===== config.mk =====
export PLATFORM = asap7
export DESIGN_NAME = rf_wb_arbiter
export DESIGN_NICKNAME = d
export VERILOG_FILES = /design/src/rtl/rf_wb_arbiter.sv
export SDC_FILE = /design/constraint.sdc
export NUM_CORES = 1
export LEC_CHECK = 0
export ABC_CLOCK_PERIOD_IN_PS = 510
export BUFFER_PORTS_ARGS = -buffer_cell BUFx3_ASAP7_75t_R
export CAP_MARGIN = 20
export CORE_ASPECT_RATIO = 1.4
export CORE_MARGIN = 1.2
export CORE_UTILIZATION = 35
export CORNER = BC
export CTS_BUF_LIST = BUFx16f_ASAP7_75t_R
export DETAILED_ROUTE_END_ITERATION = 7
export PLACE_DENSITY_LB_ADDON = 0.2
export SLEW_MARGIN = 20
export SYNTH_ARGS = -nofsm -noshare
export SYNTH_HDL_FRONTEND = slang
export SYNTH_SLANG_ARGS = --single-unit

===== constraint.sdc =====
# times in ps, capacitances in fF
create_clock -name clk -period 510 [get_ports clk]
set_input_delay 102 -clock clk [delete_from_list [all_inputs] [get_ports clk]]
set_output_delay 102 -clock clk [all_outputs]
set_load 0.5 [all_outputs]

===== src/rtl/rf_wb_arbiter.sv =====
// Write-port arbiter for the 16x32 register bank: ALU vs. load writeback,
// with starvation guard for the ALU and a destination-register scoreboard.
module rf_wb_arbiter #(
  parameter int DW         = 32,
  parameter int AW         = 4,
  parameter int STARVE_MAX = 3
) (
  input  logic            clk,
  input  logic            rst,
  input  logic            alu_valid,
  output logic            alu_ready,
  input  logic [AW-1:0]   alu_addr,
  input  logic [DW-1:0]   alu_data,
  input  logic            mem_valid,
  output logic            mem_ready,
  input  logic [AW-1:0]   mem_addr,
  input  logic [DW-1:0]   mem_data,
  input  logic            iss_valid,
  input  logic [AW-1:0]   iss_addr,
  input  logic [AW-1:0]   rd_addr,
  output logic            rd_busy,
  output logic [2**AW-1:0] busy_vec,
  output logic            rf_write,
  output logic [AW-1:0]   rf_addrw,
  output logic [DW-1:0]   rf_datain
);
  localparam int STAGES = 1;
  localparam int SW     = 4;
  localparam int NREG   = 2**AW;

  typedef struct packed {
    logic [AW-1:0] addr;
    logic [DW-1:0] data;
  } wb_req_t;

  logic [SW-1:0]     starve;
  logic              alu_pri, gnt_alu, gnt_mem, accept;
  wb_req_t           req_sel, req_q;
  logic [STAGES:0]   vld_pipe;
  logic [NREG-1:0]   busy_nxt;

  // ALU wins outright once it has lost STARVE_MAX times in a row.
  assign alu_pri = alu_valid && (starve == SW'(STARVE_MAX));
  assign gnt_alu = alu_pri || (alu_valid && !mem_valid);
  assign gnt_mem = mem_valid && !alu_pri;
  assign accept  = gnt_alu || gnt_mem;

  assign alu_ready = gnt_alu;
  assign mem_ready = gnt_mem;

  always_comb begin
    req_sel = '0;
    if (gnt_alu)      req_sel = '{addr: alu_addr, data: alu_data};
    else if (gnt_mem) req_sel = '{addr: mem_addr, data: mem_data};
  end

  always_ff @(posedge clk or negedge rst) begin
    if (!rst)                        starve <= '0;
    else if (gnt_alu)                starve <= '0;
    else if (gnt_mem && alu_valid && starve != SW'(STARVE_MAX))
                                     starve <= starve + SW'(1);
  end

  assign vld_pipe[0] = accept;

  always_ff @(posedge clk or negedge rst) begin
    if (!rst) begin
      vld_pipe[STAGES:1] <= '0;
      req_q              <= '0;
    end else begin
      vld_pipe[STAGES:1] <= vld_pipe[STAGES-1:0];
      if (accept) req_q <= req_sel;
    end
  end

  assign rf_write  = vld_pipe[STAGES];
  assign rf_addrw  = req_q.addr;
  assign rf_datain = req_q.data;

  // Clear at acceptance, then set: a same-edge issue to the same register
  // is a newer producer and must stay pending.
  always_comb begin
    busy_nxt = busy_vec;
    if (accept)    busy_nxt[req_sel.addr] = 1'b0;
    if (iss_valid) busy_nxt[iss_addr]     = 1'b1;
  end

  always_ff @(posedge clk or negedge rst) begin
    if (!rst) busy_vec <= '0;
    else      busy_vec <= busy_nxt;
  end

  assign rd_busy = busy_vec[rd_addr];
endmodule


==> run_results.csv, run 1 <==
group,metric,value,unit
drt,wl_m4,105,um
grt,grt_first_pass_wirelength,1.75,mm
pwr,peakVddDrop,0.00250,V
cts,ctsRootBufferMaster,"BUFx16f",
cts,clkSinkCount,57,
synthesis,yosysWarnings,1,
drt,vias_per_cell,6.03,
setup_path,end_kind,"primary output",
setup_path,path_max_fanout,46,
status,outcome,"completed",
cts,cts_tree,"built",
drt,drt_iter0_drc,208,
cts,clk_pin_slew_worst_paths,8,ps
drt,m2_length,366,um
placed_design,io_buffers,140,
setup_path,critPathTopFamily,"compound AO/OA/AOI/OAI gates",
grt,grt_start_max_net_pins,58,
sta,tightest_slew,182,ps
cts,cts_inserted_buffers,9,
sta,setup_tns,0,ps
drt,m3_length,562,um
setup_path,path_cells,"BUFx3 > NAND2x1 > OA31x2 > BUFx3",
finish,nNetsFinal,591,
finish,drive_gt1_frac,0.413,
drt,antenna_left,0,
synthesis,synth-seq-cells,57,
sta,holdWs,39.6,ps
synthesis,yosysSeqAreaShare,0.482,
die,coreArea,126,um^2
setup_path,critPathLaunchType,"input port",
cts,post_cts.repair.setup_buffers,0,
grt,overflow,0,
finish,nFillCells,690,
setup_path,critPathBufInv,2,
sta,period_share,0.636,
synthesis,synth_area,44.9,um^2
setup_path,slowest_stage,"OA31x2",
cts,insertion_delay,36,ps
placed_design,place_ws,185,ps
setup_path,critPathMaxStageDelay,60,ps
pwr,p_leak,31.1,nW
cts,cts_buffer_depth,2,
sta,rsz0062_at_grt,"no",
grt,first_global_vias,3654,
job,maxCapViolCount,0,
die,fp-row-count,49,
die,start_util,0.357,
sta,max_slew_margin,0.431,
drt,routed_wl,1.13,mm
sta,setup_violations,0,
sta,layout_setup_ws,186,ps
sta,finClkSkew,2.21,ps
setup_path,path_class,"input port to primary output",
die,fp.dieH,15.8,um
drt,dr.pass1.iters,4,
hold_path,hold_class,"register to register",
die,ios,141,
placed_design,dpl.hpwl,887,um
synthesis,syn_area_per_cell,0.143,um^2
pwr,power.density,9210,nW/um^2
setup_path,arrival,222,ps
finish,final_cell_mix,"BUFx3, INVx1, DFFASRHQNx1, TIEHIx1, AND2x2",
synthesis,postSynthCellCount,314,
die,die-area,189,um^2
drt,wl_per_cell,1.86,um
drt,dr_total_vias,3674,
sta,hold_viol_final,0,
finish,ff_latch_area,21.6,um^2
finish,final_common_cell,"BUFx3",
cts,cts.htree.levels,3,
cts,cts_hold_buffers,0,
cts,cts-resized-gates,0,
setup_path,required,408,ps
setup_path,crit_top_cell,"BUFx3",
drt,drc,0,
synthesis,synth.distinct_cells,27,
grt,grt.total_usage,0.0741,
finish,multi_input_area,18.3,um^2
sta,fmax,3080,MHz
drt,top_layer,"M5",
die,die_w,12.0,um
finish,synthToLayoutAreaGrowth,42.7,%
finish,antenna-diode-count,0,
sta,drv_slew,0,
placed_design,finalWeightedCongestion,0.551,
sta,min_period,324,ps
-- through the flow --
| stage | util | power, W | instances | instance area (um^2) |
|---|---|---|---|---|
| 2_1_floorplan | - | 0.000279 | 370 | 47.3 |
| 3_3_place_gp | 0.483 | 0.000350 | 593 | 60.8 |
| 3_5_place_dp | 0.483 | 0.000351 | 593 | 60.8 |
| 4_1_cts | 0.509 | 0.000594 | 609 | 64.0 |
| 5_1_grt | 0.509 | 0.000610 | 609 | 64.0 |
| 6_report | 0.509 | 0.000590 | 609 | 64.0 |
-- sequential cells by signal, summed over array words and instances, names as in the netlist --
signal and cells:
starve 4, busy_vec 16, rf_addrw 4, rf_write 1, rf_datain 32
-- cell families after synthesis --
group / after synthesis / share of synthesized area
AOI/OAI and AO/OA: 89 / 0.253
buffers and inverters: 89 / 0.110
DFF: 57 / 0.482
other: 1 / 0.000975
and+or+nand+nor: 78 / 0.154
-- cell type report --
cell class | count | share of cell area
clock buffer | 9 | 0.0451
clock inverter | 7 | 0.00592
inverter | 73 | 0.0499
multi-input combinational | 167 | 0.285
sequential | 57 | 0.338
tap | 98 | 0.0446
tie | 57 | 0.0389
timing repair buffer | 141 | 0.193
-- Yosys cell counts, drive strengths merged --
cell / number / area [um^2]
OR2: 8 / 0.700
AO21: 18 / 1.57
OA31: 1 / 0.219
AO222: 3 / 0.525
AND4: 1 / 0.102
AND2: 34 / 3.03
OR3: 9 / 0.787
AO22: 1 / 0.131
OAI22: 5 / 0.729
BUF: 16 / 1.75
AND5: 1 / 0.117
TIEHI: 1 / 0.0437
DFFASRHQN: 57 / 21.6
AO221: 32 / 4.67
AO32: 6 / 0.700
OA211: 8 / 0.933
INV: 73 / 3.19
NAND2: 13 / 1.14
AO33: 2 / 0.292
NOR2: 4 / 0.350
OAI21: 11 / 1.28
AOI22: 2 / 0.292
AND3: 8 / 0.700
-- path summary, 6_finish.rpt --
path / slack [ps] / startpoint / cells after the start / to
worst max-delay path: 186 / alu_valid / 4 / mem_ready
worst min-delay path: 40 / busy_vec[12]$_DFF_PN0_ / 1 / busy_vec[12]$_DFF_PN0_
worst max register to register: 284 / starve[0]$_DFFE_PN0P_ / 5 / busy_vec[15]$_DFF_PN0_
worst min register to register: 40 / busy_vec[12]$_DFF_PN0_ / 1 / busy_vec[12]$_DFF_PN0_
max in group asynchronous: 393 / rst / 1 / rf_datain[9]$_DFFE_PN0P_
min in group asynchronous: 81 / rst / 1 / rf_datain[20]$_DFFE_PN0P_
-- report_power, final --
part           switching [W]  leakage [nW]  total (W)  internal (W)
clock              0.0000783          3.13   0.000242      0.000163
sequential         0.0000190          6.62   0.000192      0.000173
combinational      0.0000665          21.4   0.000156     0.0000895
-- worst register-to-register path: stages (launching register included) --
cell         delay [ps]
DFFASRHQNx1          54
OR2x2                25
OA31x2               50
AO33x2               54
AND3x1               18
OAI22x1              10
-- per-layer routing --
| layer | vias to the layer above | GRT usage |
|---|---|---|
| M6 | 0 | 0 |
| M5 | 0 | 0.0450 |
| M2 | 1920 | 0.144 |
| M4 | 97 | 0.0256 |
| M3 | 256 | 0.150 |
| M1 | 1401 | - |
| M7 | - | 0 |
Power figures use the tool's default switching activity.
==> run 2: changes to the inputs <==
--- a/config.mk
+++ b/config.mk
@@ -5,7 +5,7 @@
 export SDC_FILE = /design/constraint.sdc
 export NUM_CORES = 1
 export LEC_CHECK = 0
-export ABC_CLOCK_PERIOD_IN_PS = 510
+export ABC_CLOCK_PERIOD_IN_PS = 290
 export BUFFER_PORTS_ARGS = -buffer_cell BUFx3_ASAP7_75t_R
 export CAP_MARGIN = 20
 export CORE_ASPECT_RATIO = 1.4
==> constraint.sdc (replaced) <==
# times in ps, capacitances in fF
create_clock -name clk -period 290 [get_ports clk]
set_input_delay 58 -clock clk [delete_from_list [all_inputs] [get_ports clk]]
set_output_delay 58 -clock clk [all_outputs]
set_load 0.5 [all_outputs]
==> run 2 against run 1 <==
  * Clock power increased by 78%
  * Sequential power grew 76%
  * Critical path depth fell by 1
  * Count of clock-buffer cells in the layout unchanged
  * Die area unchanged
  * First-iteration DRC count down 0.48%
  * Cell area is 0.30% higher
  * Routed wire length up 2.2%
  * Largest power group unchanged
==> run_results.csv, run 2 (synthesis gave the netlist of run 1 again) <==
group,metric,value,unit
status,outcome,"completed",
drt,wl_per_cell,1.89,um
cts,clk_pin_slew_worst_paths,8,ps
drt,vias_per_cell,6.10,
die,start_util,0.357,
grt,overflow,0,
setup_path,critPathBufInv,1,
cts,clkSinkCount,57,
setup_path,path_max_fanout,14,
cts,cts_buffer_depth,2,
setup_path,path_depth,3,
sta,max_slew_margin,0.569,
sta,min_period,244,ps
cts,insertion_delay,37,ps
sta,setup_tns,0,ps
sta,tightest_slew,138,ps
finish,largest_reg_flops,32,
pwr,p_leak,31.3,nW
cts,cts_tree,"built",
hold_path,hold_class,"input port to register",
drt,dr_total_vias,3728,
grt,first_global_vias,3793,
pwr,power.density,16200,nW/um^2
drt,drc,0,
placed_design,io_buffers,140,
finish,design_area,64.2,um^2
grt,grt_first_pass_wirelength,1.80,mm
drt,antenna_left,0,
hold_path,whs_path_depth,2,
sta,setup_violations,0,
die,fp-row-count,49,
sta,fmax,4100,MHz
drt,dr.pass1.iters,4,
finish,synthToLayoutAreaGrowth,43.1,%
placed_design,finalWeightedCongestion,0.546,
cts,cts-resized-gates,0,
setup_path,reg2reg_depth,4,
cts,cts_inserted_buffers,9,
drt,top_layer,"M5",
setup_path,critPathTopFamily,"flip-flops",
die,fp.dieH,15.8,um
finish,final_cell_mix,"BUFx3, INVx1, DFFASRHQNx1, TIEHIx1, AND2x2",
grt,grt.total_usage,0.0763,
die,ios,141,
drt,m2_length,373,um
setup_path,end_kind,"primary output",
setup_path,critPathLaunchType,"register",
placed_design,placed_cells,595,
die,coreArea,126,um^2
die,die-area,189,um^2
drt,wl_m4,96,um
finish,nNetsFinal,593,
drt,drt_iter0_drc,207,
finish,final_common_cell,"BUFx3",
sta,finClkSkew,2.95,ps
grt,grt_start_max_net_pins,58,
sta,rsz0062_at_grt,"no",
cts,cts_hold_buffers,0,
job,maxCapViolCount,0,
finish,final_core_util,0.511,
drt,m3_length,588,um
setup_path,critPathMaxStageDelay,54,ps
pwr,peakVddDrop,0.00536,V
cts,ctsRootBufferMaster,"BUFx16f",
setup_path,r2r_setup_slack,68,ps
finish,nFillCells,675,
sta,hold_viol_final,0,
setup_path,path_class,"register to primary output",
drt,routed_wl,1.16,mm
setup_path,path_cells,"AND2x4 > AO32x1 > BUFx3",
sta,period_share,0.840,
sta,holdWs,36.4,ps
setup_path,required,232,ps
cts,post_cts.repair.setup_buffers,0,
die,die_w,12.0,um
setup_path,arrival,186,ps
placed_design,dpl.hpwl,900,um
cts,cts.htree.levels,3,
setup_path,slowest_stage,"DFFASRHQNx1",
finish,drive_gt1_frac,0.417,
finish,antenna-diode-count,0,
sta,drv_slew,0,
placed_design,place_area,60.9,um^2
finish,layoutNonFillerInstCount,611,
## run 2: cell count changes in the layout (fill, tap and decap cells not counted), sizes merged
cell / delta
BUF: +2
## run 2: path summary, 6_finish.rpt
path,startpoint,endpoint
worst max-delay path,starve[2]$_DFFE_PN0P_,alu_ready
worst min-delay path,alu_data[10],rf_datain[10]$_DFFE_PN0P_
worst max register to register,starve[0]$_DFFE_PN0P_,rf_datain[18]$_DFFE_PN0P_
max in group asynchronous,rst,rf_datain[14]$_DFFE_PN0P_
min in group asynchronous,rst,rf_datain[20]$_DFFE_PN0P_
worst min register to register,busy_vec[12]$_DFF_PN0_,busy_vec[12]$_DFF_PN0_
## run 2: routing by layer
| layer | global-route usage | up-vias |
|---|---|---|
| M1 | - | 1405 |
| M2 | 0.144 | 1979 |
| M3 | 0.160 | 247 |
| M4 | 0.0234 | 97 |
| M5 | 0.0459 | 0 |
| M6 | 0 | 0 |
| M7 | 0 | - |
## run 2: layout make-up
type / instances / area (um^2) / share of cell area
Tap cell: 98 / 2.86 / 0.0445
Tie cell: 57 / 2.49 / 0.0388
Clock buffer: 9 / 2.89 / 0.0450
Inverter: 73 / 3.19 / 0.0497
Sequential cell: 57 / 21.6 / 0.337
Timing Repair Buffer: 143 / 12.5 / 0.195
Multi-Input combinational cell: 167 / 18.3 / 0.285
Clock inverter: 7 / 0.394 / 0.00613
## run 2: power by group
part	switching, W	internal (W)	leakage, nW
logic	0.000117	0.000157	21.5
registers	0.0000329	0.000304	6.62
clock network	0.000142	0.000288	3.15
total	0.000292	0.000749	31.3
## run 2: stage by stage
stage / power, W / worst slack [ps]
floorplan: 0.000491 / 55.0
global placement: 0.000616 / 56.1
detailed placement: 0.000618 / 56.2
CTS: 0.00105 / 45.1
global route: 0.00108 / 37.9
finish: 0.00104 / 46.4
==> run 3: changes to the inputs <==
--- a/config.mk
+++ b/config.mk
@@ -5,7 +5,7 @@
 export SDC_FILE = /design/constraint.sdc
 export NUM_CORES = 1
 export LEC_CHECK = 0
-export ABC_CLOCK_PERIOD_IN_PS = 290
+export ABC_CLOCK_PERIOD_IN_PS = 255
 export BUFFER_PORTS_ARGS = -buffer_cell BUFx3_ASAP7_75t_R
 export CAP_MARGIN = 20
 export CORE_ASPECT_RATIO = 1.4
==> constraint.sdc (replaced) <==
# times in ps, capacitances in fF
create_clock -name clk -period 255 [get_ports clk]
set_input_delay 51 -clock clk [delete_from_list [all_inputs] [get_ports clk]]
set_output_delay 51 -clock clk [all_outputs]
set_load 0.5 [all_outputs]
==> run 3 against run 2 <==
  * Combinational power rose by 14%
  * Sequential power rose by 14%
  * Register-to-register slack got worse by 29 ps
  * Worst hold slack got worse by 12 ps
  * Via count rose by 0.75%
  * Count of clock-buffer cells in the layout did not move
  * Setup slack got worse by 32 ps
  * First-iteration DRC count fell by 26%
  * Die area did not move
  * Highest routed layer unchanged
==> run_results.csv, run 3 (synthesis gave the netlist of run 1 again) <==
group,metric,value,unit
status,outcome,"completed",
cts,cts.htree.levels,3,
sta,setup_violations,0,
cts,ctsRootBufferMaster,"BUFx16f",
pwr,clkPwrFrac,0.412,
sta,max_slew_margin,0.476,
setup_path,critPathMaxStageDelay,55,ps
grt,grt_start_max_net_pins,58,
finish,synthToLayoutAreaGrowth,43.4,%
grt,grt.total_usage,0.0774,
drt,vias_per_cell,6.14,
pwr,power_frac_seq,0.324,
drt,dr.pass1.iters,4,
cts,cts_inserted_buffers,9,
pwr,swShare,0.281,
sta,period_share,0.943,
pwr,p_comb_frac,0.264,
die,fp.dieH,15.8,um
sta,min_period,240,ps
finish,final_common_cell,"BUFx3",
pwr,p_switching,0.000333,W
pwr,finalPower,0.00119,W
cts,cts_tree,"built",
setup_path,critPathLaunchType,"register",
setup_path,end_kind,"primary output",
die,die-area,189,um^2
setup_path,path_class,"register to primary output",
placed_design,finalWeightedCongestion,0.542,
grt,first_global_vias,3724,
setup_path,required,204,ps
hold_path,hold_class,"input port to asynchronous set/reset pin",
cts,clkSinkCount,57,
grt,overflow,0,
placed_design,dpl.hpwl,918,um
cts,post_cts.repair.setup_buffers,0,
sta,drv_slew,0,
sta,rsz0062_at_grt,"no",
sta,finClkSkew,2.90,ps
die,ios,141,
setup_path,arrival,189,ps
drt,wl_per_cell,1.93,um
finish,final_cell_mix,"BUFx3, INVx1, DFFASRHQNx1, TIEHIx1, AND2x2",
drt,drc,0,
drt,antenna_left,0,
finish,drive_gt1_frac,0.416,
drt,drt_iter0_drc,154,
pwr,power.density,18400,nW/um^2
placed_design,io_buffers,140,
finish,layoutNonFillerInstCount,612,
finish,nFillCells,684,
drt,routed_wl,1.18,mm
cts,cts_hold_buffers,0,
grt,grt_first_pass_wirelength,1.82,mm
die,fp-row-count,49,
sta,fmax,4160,MHz
finish,largest_reg_flops,32,
sta,setup_tns,0,ps
sta,hold_viol_final,0,
setup_path,path_max_fanout,29,
pwr,p_int,0.000853,W
cts,cts-resized-gates,0,
finish,antenna-diode-count,0,
cts,cts_buffer_depth,2,
cts,insertion_delay,37,ps
pwr,peakVddDrop,0.00625,V
pwr,p_leak,31.4,nW
placed_design,placed_cells,597,
sta,tightest_slew,168,ps
drt,dr_total_vias,3756,
sta,holdWs,24.8,ps
finish,nNetsFinal,595,
finish,design_area,64.3,um^2
job,maxCapViolCount,0,
placed_design,place_area,61.1,um^2
die,die_w,12.0,um
die,start_util,0.357,
cts,clk_pin_slew_worst_paths,8,ps
die,coreArea,126,um^2
setup_path,path_cells,"NAND2x1 > OA31x2 > BUFx3",
setup_path,slowest_stage,"DFFASRHQNx1",
==> run 3: cell types whose count changed in the layout (fill, tap and decap cells not counted), sizes merged <==
cell and delta:
BUF +2, INV -1
==> run 3: worst max-delay path: cells and delay by family (launching register included) <==
family          cells  cell delay (ps)
simple gates        1               23
flops               1               55
compound gates      1               51
buf+inv             1               22
==> run 3: area by class of cell <==
| type | count | area [um^2] | area share |
|---|---|---|---|
| Clock buffer | 9 | 2.89 | 0.0449 |
| Clock inverter | 6 | 0.350 | 0.00544 |
| Sequential cell | 57 | 21.6 | 0.336 |
| Inverter | 73 | 3.19 | 0.0496 |
| Multi-Input combinational cell | 167 | 18.3 | 0.284 |
| Tap cell | 98 | 2.86 | 0.0444 |
| Timing Repair Buffer | 145 | 12.7 | 0.197 |
| Tie cell | 57 | 2.49 | 0.0387 |
==> run 3: worst paths after layout <==
kind | startpoint | cells past startpoint | to | slack (ps)
worst min-delay path | rst | 1 | rf_datain[20]$_DFFE_PN0P_ | 25
max in group asynchronous | rst | 1 | rf_addrw[3]$_DFFE_PN0P_ | 181
worst min register to register | busy_vec[0]$_DFF_PN0_ | 1 | busy_vec[0]$_DFF_PN0_ | 39
worst max-delay path | starve[2]$_DFFE_PN0P_ | 3 | mem_ready | 15
worst max register to register | starve[2]$_DFFE_PN0P_ | 5 | busy_vec[15]$_DFF_PN0_ | 39
min in group clk | alu_data[20] | 2 | rf_datain[20]$_DFFE_PN0P_ | 29
==> run 3: power by group through the flow <==
stage	Combinational (W)	Sequential [W]	Clock, W
finish	0.000313	0.000384	0.000488
global route	0.000331	0.000387	0.000504
CTS	0.000316	0.000384	0.000493
detailed placement	0.000315	0.000388	0
global placement	0.000314	0.000388	0
floorplan	0.000178	0.000381	0
==> run 3: layer usage <==
layer,vias up,GRT usage,wire (um)
M5,0,0.0461,108
M1,1408,-,-
M6,0,0,0
M4,93,0.0288,100
M7,-,0,0
M3,252,0.155,573
M2,2003,0.150,401
==> run 3: stage by stage <==
step,worst slack (ps),util
finish,14.5,0.512
global route,5.65,0.512
CTS,12.8,0.512
detailed placement,34.5,0.486
global placement,35.0,0.486
floorplan,34.0,-
